==> config.mk <==
export PLATFORM = asap7
export DESIGN_NAME = regfile_wb_arbiter_flat
export DESIGN_NICKNAME = d
export VERILOG_FILES = /design/src/rtl/regfile_wb_arbiter_pkg.sv /design/src/rtl/regfile_wb_arbiter_if.sv /design/src/rtl/regfile_wb_arbiter_rr.sv /design/src/rtl/regfile_wb_arbiter.sv /design/src/flat_wrapper.sv
export SDC_FILE = /design/constraint.sdc
export NUM_CORES = 1
export LEC_CHECK = 0
export ABC_AREA = 1
export ABC_CLOCK_PERIOD_IN_PS = 475
export BUFFER_PORTS_ARGS = -buffer_cell BUFx2_ASAP7_75t_R
export CAP_MARGIN = 20
export CORE_ASPECT_RATIO = 1.2
export CORE_MARGIN = 1
export CORE_UTILIZATION = 56
export CORNER = BC
export CTS_CLUSTER_DIAMETER = 50
export DETAILED_ROUTE_END_ITERATION = 7
export PLACE_DENSITY = 0.91
export SYNTH_ARGS = -nofsm -noshare
export SYNTH_HDL_FRONTEND = slang
export SYNTH_HIERARCHICAL = 1
export SYNTH_MINIMUM_KEEP_SIZE = 0
export SYNTH_SLANG_ARGS = --single-unit
==> constraint.sdc <==
# times in ps, capacitances in fF
create_clock -name clk -period 475 [get_ports clk]
set_clock_uncertainty 10 [all_clocks]
set_input_delay 23.75 -clock clk [delete_from_list [all_inputs] [get_ports clk]]
set_output_delay 23.75 -clock clk [all_outputs]
set_load 2 [all_outputs]
==> src/rtl/regfile_wb_arbiter_pkg.sv <==
// Shared definitions for the register-file write-back arbiter.
// Optional feature macro: WB_ARB_RR_EN (round-robin arbitration when defined).
// The slicing macros are used by every block that handles flattened
// per-requester buses.
`ifndef REGFILE_WB_ARBITER_PKG_SV
`define REGFILE_WB_ARBITER_PKG_SV

`define WB_SLICE(bus, i, w)    bus[(i)*(w) +: (w)]
`define WB_ADDR_SLICE(bus, i)  `WB_SLICE(bus, i, regfile_wb_arbiter_pkg::REG_ADDR_W)
`define WB_DATA_SLICE(bus, i)  `WB_SLICE(bus, i, regfile_wb_arbiter_pkg::XLEN)

package regfile_wb_arbiter_pkg;
   localparam int XLEN       = 32;
   localparam int REG_ADDR_W = 5;
   localparam logic [REG_ADDR_W-1:0] REG_ZERO = 5'd0;

   // Index width for a requester count; never narrower than one bit.
   function automatic int ptr_w(input int n);
      return (n > 1) ? $clog2(n) : 1;
   endfunction
endpackage

`endif

==> src/rtl/regfile_wb_arbiter_if.sv <==
// Requester bus plus register-file write port of the write-back arbiter.
// Parameters must match those of the regfile_wb_arbiter instance bound to it.
interface regfile_wb_arbiter_if #(
   parameter int NUM_REQ = 3,
   parameter int CNT_W   = 16
);
   import regfile_wb_arbiter_pkg::*;

   logic [NUM_REQ-1:0]            req_valid;
   logic [REG_ADDR_W*NUM_REQ-1:0] req_addr;
   logic [XLEN*NUM_REQ-1:0]       req_data;
   logic [NUM_REQ-1:0]            req_ready;
   logic                          we3;
   logic [REG_ADDR_W-1:0]         a3;
   logic [XLEN-1:0]               wd3;
   logic                          wb_busy;
   logic [CNT_W-1:0]              stall_cnt;

   // Write-back sources side
   modport master (
      output req_valid, req_addr, req_data,
      input  req_ready, we3, a3, wd3, wb_busy, stall_cnt
   );

   // Arbiter side
   modport slave (
      input  req_valid, req_addr, req_data,
      output req_ready, we3, a3, wd3, wb_busy, stall_cnt
   );
endinterface

==> src/rtl/regfile_wb_arbiter_rr.sv <==
// wb_rr_arbiter: combinational rotating-priority picker. Search starts at
// ptr_i+1 (mod NUM_REQ); driving ptr_i with NUM_REQ-1 gives fixed priority
// with index 0 highest.
module wb_rr_arbiter
   import regfile_wb_arbiter_pkg::*;
#(
   parameter int NUM_REQ = 3,
   parameter int PTR_W   = ptr_w(NUM_REQ)
) (
   input  logic [NUM_REQ-1:0] req_i,
   input  logic [PTR_W-1:0]   ptr_i,
   output logic [NUM_REQ-1:0] gnt_o,
   output logic [PTR_W-1:0]   idx_o
);

   int               cand;
   logic [PTR_W-1:0] cidx;
   logic             found;

   // Walk requesters from ptr_i+1 around the ring; first valid one wins.
   always_comb begin
      gnt_o = '0;
      idx_o = '0;
      found = 1'b0;
      cand  = 0;
      cidx  = '0;
      for (int k = 1; k <= NUM_REQ; k++) begin
         cand = (int'(ptr_i) + k) % NUM_REQ;
         cidx = PTR_W'(cand);
         if (!found && req_i[cidx]) begin
            found       = 1'b1;
            gnt_o[cidx] = 1'b1;
            idx_o       = cidx;
         end
      end
   end

endmodule

==> src/rtl/regfile_wb_arbiter.sv <==
// regfile_wb_arbiter: shares the register-file write port among NUM_REQ
// write-back sources, one write per cycle, registered output stage.
// Optional feature macro: WB_ARB_RR_EN -- round-robin with a last-grant
// pointer when defined, fixed lowest-index-first priority otherwise.
module regfile_wb_arbiter
   import regfile_wb_arbiter_pkg::*;
#(
   parameter int NUM_REQ = 3,
   parameter int CNT_W   = 16
) (
   input  logic                clk,
   input  logic                rst_n,
   regfile_wb_arbiter_if.slave bus
);

   localparam int PTR_W = ptr_w(NUM_REQ);

   logic [NUM_REQ-1:0]    gnt;
   logic [PTR_W-1:0]      gnt_idx;
   logic [PTR_W-1:0]      arb_ptr;
   logic                  xfer;
   logic                  waiting;

   logic                  out_v_q, out_v_d;
   logic [REG_ADDR_W-1:0] a3_q, a3_d;
   logic [XLEN-1:0]       wd3_q, wd3_d;
   logic [CNT_W-1:0]      stall_q, stall_d;

`ifdef WB_ARB_RR_EN
   logic [PTR_W-1:0]      last_gnt_q, last_gnt_d;

   assign arb_ptr = last_gnt_q;

   // Pointer moves only when a beat is actually taken.
   always_comb begin
      last_gnt_d = last_gnt_q;
      if (xfer) last_gnt_d = gnt_idx;
   end

   // Pointer register; reset value makes requester 0 first in line.
   always_ff @(posedge clk or negedge rst_n) begin
      if (!rst_n) last_gnt_q <= PTR_W'(NUM_REQ - 1);
      else        last_gnt_q <= last_gnt_d;
   end
`else
   // Constant pointer turns the rotating search into lowest-index-first.
   assign arb_ptr = PTR_W'(NUM_REQ - 1);
`endif

   wb_rr_arbiter #(
      .NUM_REQ (NUM_REQ),
      .PTR_W   (PTR_W)
   ) u_arb (
      .req_i (bus.req_valid),
      .ptr_i (arb_ptr),
      .gnt_o (gnt),
      .idx_o (gnt_idx)
   );

   // Output stage never stalls, so the grant is the ready.
   assign bus.req_ready = gnt;
   assign xfer          = |gnt;
   assign waiting       = |(bus.req_valid & ~gnt);

   // Capture the granted beat; address/data hold when idle to avoid toggling.
   always_comb begin
      out_v_d = xfer;
      a3_d    = a3_q;
      wd3_d   = wd3_q;
      if (xfer) begin
         a3_d  = `WB_ADDR_SLICE(bus.req_addr, int'(gnt_idx));
         wd3_d = `WB_DATA_SLICE(bus.req_data, int'(gnt_idx));
      end
   end

   // Contention counter: count cycles with a waiting requester, stick at max.
   always_comb begin
      stall_d = stall_q;
      if (waiting && (stall_q != {CNT_W{1'b1}})) stall_d = stall_q + 1'b1;
   end

   // Output stage and counter; reset discards any beat in flight.
   always_ff @(posedge clk or negedge rst_n) begin
      if (!rst_n) begin
         out_v_q <= 1'b0;
         a3_q    <= REG_ZERO;
         wd3_q   <= '0;
         stall_q <= '0;
      end else begin
         out_v_q <= out_v_d;
         a3_q    <= a3_d;
         wd3_q   <= wd3_d;
         stall_q <= stall_d;
      end
   end

   // x0 beats occupy the stage but never write the register file.
   assign bus.we3       = out_v_q && (a3_q != REG_ZERO);
   assign bus.a3        = a3_q;
   assign bus.wd3       = wd3_q;
   assign bus.wb_busy   = out_v_q;
   assign bus.stall_cnt = stall_q;

endmodule

==> src/flat_wrapper.sv <==
// flat-port wrapper written by rule: the top's interface ports become plain ports
module regfile_wb_arbiter_flat import regfile_wb_arbiter_pkg::*;
#(
   parameter int NUM_REQ = 3,
   parameter int CNT_W   = 16
)
  (clk, rst_n, bus_req_valid, bus_req_addr, bus_req_data, bus_req_ready, bus_we3, bus_a3, bus_wd3, bus_wb_busy, bus_stall_cnt);
  regfile_wb_arbiter_if #(.NUM_REQ(NUM_REQ), .CNT_W(CNT_W)) bus_i ();
  input  logic clk;
  input  logic rst_n;
  input wire logic [$bits(bus_i.req_valid)-1:0] bus_req_valid;
  input wire logic [$bits(bus_i.req_addr)-1:0] bus_req_addr;
  input wire logic [$bits(bus_i.req_data)-1:0] bus_req_data;
  output wire logic [$bits(bus_i.req_ready)-1:0] bus_req_ready;
  output wire logic [$bits(bus_i.we3)-1:0] bus_we3;
  output wire logic [$bits(bus_i.a3)-1:0] bus_a3;
  output wire logic [$bits(bus_i.wd3)-1:0] bus_wd3;
  output wire logic [$bits(bus_i.wb_busy)-1:0] bus_wb_busy;
  output wire logic [$bits(bus_i.stall_cnt)-1:0] bus_stall_cnt;
  assign bus_i.req_valid = bus_req_valid;
  assign bus_i.req_addr = bus_req_addr;
  assign bus_i.req_data = bus_req_data;
  assign bus_req_ready = bus_i.req_ready;
  assign bus_we3 = bus_i.we3;
  assign bus_a3 = bus_i.a3;
  assign bus_wd3 = bus_i.wd3;
  assign bus_wb_busy = bus_i.wb_busy;
  assign bus_stall_cnt = bus_i.stall_cnt;
  regfile_wb_arbiter #(.NUM_REQ(NUM_REQ), .CNT_W(CNT_W)) u_core (.clk(clk), .rst_n(rst_n), .bus(bus_i));
endmodule
==> results of run 1 <==
[layout by cell type, fill, tap and decap left out, drive strengths merged]
cell type and n:
AND2 2, AND3 2, AND5 1, AO21 74, AO31 1, AOI21 1, AOI22 37, BUF 265
DFFASRHQN 54, INV 181, NAND2 39, NAND3 8, NOR2 30, NOR3 1, OA21 37, OAI21 13
OR3 1, OR4 1, OR5 3, TIEHI 55, TIELO 1, XNOR2 1, XOR2 14
[power breakdown]
| group | total [uW] | internal, uW | leakage (uW) | switching, uW |
|---|---|---|---|---|
| Clock | 111 | 55.0 | 0.000886 | 55.8 |
| Combinational | 418 | 213 | 0.0324 | 205 |
| Sequential | 272 | 219 | 0.00631 | 52.4 |
| Total | 801 | 487 | 0.0396 | 314 |
[area by class of cell]
class                      instances  area share, %
inverter                         180          9.674
clock inverter                     1        0.08859
tap                               82          2.906
timing repair buffer             258          22.96
tie                               56          2.977
clock buffer                       7          1.187
multi-input combinational        266          35.33
sequential                        54          24.88
[stage by stage]
stage	hold WS (ps)	utilization (%)	instance area (um2)	power, uW	std cells
floorplan	-3.154	-	62.26	540.9	583
global placement	29.45	72.57	75.48	636.6	817
detailed placement	29.42	72.57	75.48	644.4	817
CTS	3.319	79.04	82.22	795.2	903
global route	4.110	79.11	82.29	825.2	904
finish	4.465	79.11	82.29	800.9	904
[critical path, cell delays in order]
cell,delay (ps)
BUFx2_ASAP7_75t_R,14
INVx1_ASAP7_75t_R,15
NOR2x1_ASAP7_75t_R,12
NOR2x1_ASAP7_75t_R,14
NAND2x2_ASAP7_75t_R,13
NAND3x1_ASAP7_75t_R,9
NAND3x1_ASAP7_75t_R,16
BUFx3_ASAP7_75t_R,32
INVx1_ASAP7_75t_R,18
NAND2x1_ASAP7_75t_R,86
OA21x2_ASAP7_75t_R,36
AOI22x1_ASAP7_75t_R,9
BUFx2_ASAP7_75t_R,19
[layer usage]
metal	up-vias	GRT usage, %
M1	2131	-
M2	2882	25.93
M3	509	28.57
M4	118	2.973
M5	0	5.331
M6	0	0
M7	-	0
[final timing paths]
path	start	endpoint	slack (ps)	depth (start not counted)
max in group asynchronous	rst_n	u_core/bus.wd3[8]$_DFFE_PN0P_	402	2
min	bus_req_data[90]	u_core/bus.wd3[26]$_DFFE_PN0P_	4	5
min in group asynchronous	rst_n	u_core/bus.a3[3]$_DFFE_PN0P_	7	2
min reg2reg	u_core/bus.stall_cnt[7]$_DFFE_PN0P_	u_core/bus.stall_cnt[7]$_DFFE_PN0P_	36	1
max reg2reg	u_core/bus.stall_cnt[6]$_DFFE_PN0P_	u_core/bus.stall_cnt[4]$_DFFE_PN0P_	250	7
max	bus_req_valid[1]	u_core/bus.wd3[28]$_DFFE_PN0P_	161	13
[kinds of logic after synthesis]
group	after synthesis
buffers and inverters	207
other	2
flip-flops	54
AND/OR/NAND/NOR	88
AO/OA/AOI/OAI	163
XOR/XNOR	15
[flip-flops by register name, summed over array words and instances, names as in the netlist]
name                  cells
u_core/bus.a3             5
u_core/bus.wb_busy        1
u_core/bus.stall_cnt     16
u_core/bus.wd3           32
==> qor.json, run 1 <==
{
  "dr_total_vias": 5640,
  "cellPowerDensity_nw_per_um2": 9733,
  "max_cap_violations": 0,
  "synth_area_leaders": "DFFASRHQNx1_ASAP7_75t_R, INVx1_ASAP7_75t_R, AO21x1_ASAP7_75t_R",
  "layout-area-overhead-vs-synth_pct": 37.39,
  "synth-compound-area-share_pct": 29.24,
  "post_cts_resize_count": 0,
  "setup_repair_bufs_after_cts": 0,
  "timing.final.crit_share_pct": 66.16,
  "yosys.area.top_type": "DFFASRHQNx1_ASAP7_75t_R",
  "power.ir.vdd_worst_mv": 4.976,
  "layout_min_cycle_time_ps": 314.3,
  "postSynth.asyncResetShare_pct": 100.0,
  "synthXorXnorAreaFrac_pct": 4.041,
  "worst-slew-pin-transition_ps": 209.9,
  "routed_antenna_nets": 0,
  "largest_family_of_logic_cells_by_synthesized_area": "compound AO/OA/AOI/OAI gates",
  "setup_ws_ps": 160.7,
  "floorplan.initialDensity_pct": 57.58,
  "grt_pass1_vias": 5635,
  "first_pass_iters": 4,
  "start_kind": "primary input",
  "fp.coreArea_um2": 104.0,
  "top_layer_used": "M5",
  "layout.filler_cells": 458,
  "die_height_um": 13.33,
  "gpl.final_weighted_congestion": 0.5616,
  "cts.clk_slew.worst_paths_ps": 23,
  "track_usage_pct": 12.90,
  "holdCritPathClass": "primary input to flip-flop",
  "adder_and_majority_cell_fraction_of_the_synthesized_area_pct": 0,
  "drcViolationCount": 0,
  "clock_tree_sinks": 54,
  "regArea_um2": 20.47,
  "clock.fmax_mhz": 3182,
  "ctsLongestPathBuffers": 2,
  "die_area_um2": 152.5,
  "critical_path_maximum_fanout": 38,
  "synth.lib_cells_used.distinct": 31,
  "drt_first_iter_violations": 173,
  "crit_type": "primary input to flip-flop",
  "total_leakage_power_uw": 0.03959,
  "routed_via_density": 6.239,
  "finalWirelength_um": 1617,
  "h_tree_levels": 2,
  "place_hpwl_um": 1177,
  "synth.top_cells.by_count": "INVx1_ASAP7_75t_R, AO21x1_ASAP7_75t_R, DFFASRHQNx1_ASAP7_75t_R",
  "syn-cell-area_um2": 59.90,
  "ys.warnings.count": 34,
  "layout.nets": 937,
  "pin_count_of_the_biggest_net_entering_global_routing": 55,
  "cp_data_arrival_time_ps": 346,
  "num_io_pins": 174,
  "preCtsSetupSlack_ps": 142.8,
  "finalSetupViolations": 0,
  "wl_cell_um": 1.789,
  "netlist.area_leader.share_pct": 34.18,
  "io_buffer_count": 173,
  "detailroute.wirelength.m4_um": 175,
  "critical_path.endpoint_type": "flip-flop",
  "rsz0062_at_grt": "no",
  "clock_latency_ps": 44,
  "syn_avg_cell_area_um2": 0.1132,
  "synthMostInstantiatedCell": "INVx1_ASAP7_75t_R",
  "n_antenna_cell": 0,
  "multi_input_comb_area_um2": 29.07,
  "synth-seq-cells": 54,
  "finalHoldViolCount": 0,
  "synth_ff_type": "DFFASRHQNx1_ASAP7_75t_R",
  "cts_made_buffers": 5,
  "part_of_the_yosys_area_used_for_sequential_elements_pct": 34.18,
  "die_extent_in_x_um": 11.44,
  "yosys.area_share.simple_pct": 15.26,
  "outcome": "completed",
  "wirelength_m2_um": 492,
  "first_pass_grt_wire_length_um": 2606,
  "slew_violations": 0,
  "cts_root_buf": "BUFx4_ASAP7_75t_R",
  "drive_gt1_share_pct": 40.75,
  "tritoncts": "built",
  "grt-ovfl-total": 0,
  "m3_wl_post_dr_um": 840,
  "timing.max_slew.rel_slack_pct": 34.39,
  "crit_required_ps": 507,
  "final.setup.tns_ps": 0,
  "synthesis.instances": 529,
  "post_cts_hold_buffer_count": 78,
  "placementRows": 41
}
Note: power is estimated with default switching activity, not from simulation.
==> run 2, diff against run 1 <==
- ABC_AREA: 1 -> 0
- ABC_CLOCK_PERIOD_IN_PS: 475 -> 295
- CORE_UTILIZATION: 56 -> 49
- PLACE_DENSITY: 0.91 -> 0.85
- clock period: 475 -> 295 ps (I/O delays scaled with it)
==> qor.json, run 2 <==
{
  "outcome": "completed",
  "adder_and_majority_cell_fraction_of_the_synthesized_area": {"value": 0, "unit": "%", "change": "unchanged"},
  "finalSetupViolations": {"value": 0, "change": "unchanged"},
  "placedInstanceArea": {"value": 64.47, "unit": "um2", "change": "-15%"},
  "finish.utilization": {"value": 77.99, "unit": "%", "change": "-1.1 points"},
  "crit_chain": "OR4x2 -> NOR2x1 -> AND3x2 -> AND3x2 -> XNOR2x1",
  "fp.coreArea": {"value": 94.39, "unit": "um2", "change": "-9.3%"},
  "postSynth.asyncResetShare": {"value": 100.0, "unit": "%", "change": "unchanged"},
  "synth.top_cells.by_count": "INVx1_ASAP7_75t_R, DFFASRHQNx1_ASAP7_75t_R, AND2x2_ASAP7_75t_R, AO21x1_ASAP7_75t_R, OA21x2_ASAP7_75t_R",
  "cts.clk_slew.worst_paths": {"value": 36, "unit": "ps", "change": "+13 ps"},
  "tritoncts": "built",
  "max_reg_flops": {"value": 32, "change": "unchanged"},
  "io_buffer_count": {"value": 173, "change": "unchanged"},
  "total_leakage_power": {"value": 0.03605, "unit": "uW", "change": "-9.0%"},
  "die_extent_in_x": {"value": 11.04, "unit": "um", "change": "-3.5%"},
  "ctsLongestPathBuffers": {"value": 2, "change": "unchanged"},
  "ys.warnings.count": {"value": 34, "change": "unchanged"},
  "yosys.area.top_type": "DFFASRHQNx1_ASAP7_75t_R",
  "worst-slew-pin-transition": {"value": 178.0, "unit": "ps", "change": "-31.95 ps"},
  "layout-area-overhead-vs-synth_pct": 53.14,
  "layout_min_cycle_time_ps": 208.7,
  "drive_gt1_share": {"value": 57.41, "unit": "%", "change": "+17 points"},
  "critical_path.endpoint_type": "flip-flop",
  "final_area": {"value": 73.61, "unit": "um2", "change": "-11%"},
  "netlist.area_leader.share": {"value": 42.58, "unit": "%", "change": "+8.4 points"},
  "largest_family_of_logic_cells_by_synthesized_area": "compound AO/OA/AOI/OAI gates",
  "synth.lib_cells_used.distinct": {"value": 35, "change": "+13%"},
  "start_kind": "flip-flop",
  "setup_repair_bufs_after_cts": {"value": 0, "change": "unchanged"},
  "place_hpwl": {"value": 956.2, "unit": "um", "change": "-19%"},
  "critPathMostFrequentCell": "AND3x2_ASAP7_75t_R",
  "clock.fmax_mhz": 4791,
  "top_library_cells_by_usage_in_the_layout_fill_and_taps_aside": "BUFx2_ASAP7_75t_R, INVx1_ASAP7_75t_R, TIEHIx1_ASAP7_75t_R, DFFASRHQNx1_ASAP7_75t_R",
  "synth-seq-cells": {"value": 54, "change": "unchanged"},
  "timing.max_slew.rel_slack": {"value": 44.38, "unit": "%", "change": "+10 points"},
  "crit_type": "flip-flop to flip-flop",
  "part_of_the_yosys_area_used_for_sequential_elements": {"value": 42.58, "unit": "%", "change": "+8.4 points"},
  "routed_via_density": {"value": 6.255, "change": "+0.26%"},
  "drcViolationCount": {"value": 0, "change": "unchanged"},
  "syn_avg_cell_area": {"value": 0.1343, "unit": "um2", "change": "+19%"},
  "post_cts_resize_count": {"value": 0, "change": "unchanged"},
  "h_tree_levels": {"value": 2, "change": "unchanged"},
  "most_common_library_cell_in_the_layout_ignoring_fill_and_taps": "BUFx2_ASAP7_75t_R",
  "crit_path_buf_inv_count": {"value": 0, "change": "-5"},
  "finalHoldViolCount": {"value": 0, "change": "unchanged"},
  "timing.final.crit_share_pct": 70.76,
  "floorplan.initialDensity": {"value": 50.93, "unit": "%", "change": "-6.7 points"},
  "syn-cell-area": {"value": 48.07, "unit": "um2", "change": "-20%"},
  "num_io_pins": {"value": 174, "change": "unchanged"},
  "clock_latency": {"value": 44, "unit": "ps", "change": "about the same"},
  "cp_data_arrival_time": {"value": 228, "unit": "ps", "change": "-118 ps"},
  "slew_violations": {"value": 0, "change": "unchanged"},
  "max_cap_violations": {"value": 0, "change": "unchanged"},
  "post_cts_hold_buffer_count": {"value": 113, "change": "+45%"},
  "setup_ws": {"value": 86.26, "unit": "ps", "change": "-74.46 ps"},
  "finalWirelength": {"value": 1362, "unit": "um", "change": "-16%"},
  "synthMostInstantiatedCell": "INVx1_ASAP7_75t_R",
  "cts_made_buffers": {"value": 5, "change": "unchanged"},
  "cellPowerDensity": {"value": 14660, "unit": "nW/um2", "change": "+51%"},
  "track_usage": {"value": 11.76, "unit": "%", "change": "-1.1 points"},
  "die_area": {"value": 141.9, "unit": "um2", "change": "-7.0%"},
  "rsz0062_at_grt": "no",
  "wirelength_m2": {"value": 398, "unit": "um", "change": "-19%"},
  "holdCritPathClass": "primary input to asynchronous set/reset pin",
  "preCtsSetupSlack": {"value": 71.22, "unit": "ps", "change": "-71.61 ps"},
  "first_pass_iters": {"value": 4, "change": "unchanged"},
  "synthesis.instances": {"value": 358, "change": "-32%"},
  "layout.nets": {"value": 810, "change": "-14%"},
  "n_antenna_cell": {"value": 0, "change": "unchanged"},
  "detailroute.wirelength.m4": {"value": 164, "unit": "um", "change": "-6.3%"},
  "cp_slowest_stage_delay": {"value": 59, "unit": "ps", "change": "-27 ps"},
  "pin_count_of_the_biggest_net_entering_global_routing": {"value": 55, "change": "unchanged"},
  "die_height": {"value": 12.85, "unit": "um", "change": "-3.6%"},
  "kind_of_cell_adding_the_most_delay_to_the_critical_path": "simple AND/OR/NAND/NOR gates",
  "first_pass_grt_wire_length": {"value": 2175, "unit": "um", "change": "-17%"},
  "crit_required": {"value": 314, "unit": "ps", "change": "-192 ps"},
  "wl_cell": {"value": 1.762, "unit": "um", "change": "-1.5%"},
  "critical_path_maximum_fanout": {"value": 5, "change": "-87%"},
  "synth-compound-area-share": {"value": 30.63, "unit": "%", "change": "+1.4 points"},
  "synth_ff_type": "DFFASRHQNx1_ASAP7_75t_R",
  "clock_tree_sinks": {"value": 54, "change": "unchanged"},
  "final.setup.tns": {"value": 0, "unit": "ps", "change": "unchanged"},
  "grt_pass1_vias": {"value": 4849, "change": "-14%"},
  "grt-ovfl-total": {"value": 0, "change": "unchanged"},
  "routed_antenna_nets": {"value": 0, "change": "unchanged"},
  "power.ir.vdd_worst": {"value": 4.656, "unit": "mV", "change": "-6.4%"},
  "placementRows": {"value": 39, "change": "-4.9%"},
  "synthXorXnorAreaFrac": {"value": 3.094, "unit": "%", "change": "-0.95 points"},
  "m3_wl_post_dr": {"value": 711, "unit": "um", "change": "-15%"},
  "dr_total_vias": {"value": 4835, "change": "-14%"},
  "critical_path.slowest_cell": "DFFASRHQNx1_ASAP7_75t_R",
  "yosys.area_share.simple": {"value": 13.62, "unit": "%", "change": "-1.6 points"},
  "synth_area_leaders": "DFFASRHQNx1_ASAP7_75t_R, AO221x1_ASAP7_75t_R, OA21x2_ASAP7_75t_R",
  "gpl.final_weighted_congestion": {"value": 0.5490, "change": "-2.2%"},
  "cts_root_buf": "BUFx2_ASAP7_75t_R",
  "drt_first_iter_violations": {"value": 95, "change": "-45%"}
}
run 2: final timing paths:
check | from | end | slack, ps | cells past startpoint
worst max-delay path | u_core/bus.stall_cnt[1]$_DFFE_PN0P_ | u_core/bus.stall_cnt[11]$_DFFE_PN0P_ | 86 | 5
worst min-delay path | rst_n | u_core/bus.stall_cnt[14]$_DFFE_PN0P_ | 0.4 | 2
worst max register to register | u_core/bus.stall_cnt[1]$_DFFE_PN0P_ | u_core/bus.stall_cnt[11]$_DFFE_PN0P_ | 86 | 5
worst min register to register | u_core/bus.stall_cnt[14]$_DFFE_PN0P_ | u_core/bus.stall_cnt[14]$_DFFE_PN0P_ | 35 | 1
max in group asynchronous | rst_n | u_core/bus.wd3[20]$_DFFE_PN0P_ | 235 | 2
min in group clk | bus_req_valid[2] | u_core/bus.stall_cnt[4]$_DFFE_PN0P_ | 5 | 5
run 2: layout make-up:
| type | instances | area, um2 |
|---|---|---|
| multi-input combinational | 210 | 22.76 |
| timing repair buffer | 292 | 21.43 |
| fill | 452 | 20.78 |
| sequential | 54 | 20.47 |
| inverter | 69 | 3.062 |
| tie | 62 | 2.712 |
| tap | 78 | 2.274 |
| clock buffer | 7 | 0.8311 |
| clock inverter | 1 | 0.07290 |
run 2: metal layers:
metal  GRT usage [%]  vias up  part of all wire (%)
M7                 0        -                     0
M6                 0        0                     0
M5             4.474        0                   6.4
M4             4.692      108                    12
M3             26.25      396                    52
M2             21.87     2503                    29
M1                 -     1828                     -
run 2: cells by family after synthesis:
group / count (synthesis)
XOR/XNOR: 9
other: 2
flip-flops: 54
AO/OA/AOI/OAI: 130
AND/OR/NAND/NOR: 71
buffers and inverters: 92
run 2: per-stage QoR:
step | total power (uW) | hold slack, ps | std cells
final | 1079 | 0.3506 | 773
after global routing | 1113 | 0.9943 | 773
after CTS | 1075 | 3.084 | 773
after detailed placement | 869.6 | 30.14 | 652
after global placement | 862.9 | 29.71 | 652
after floorplan | 722.2 | -12.15 | 418
run 2: power by group:
group	total [uW]	internal (uW)	leakage, uW	switching [uW]
Sequential	400	343	0.00643	57.2
Combinational	519	281	0.0289	238
Clock	160	71.7	0.000723	88.7
Total	1080	695	0.0360	384
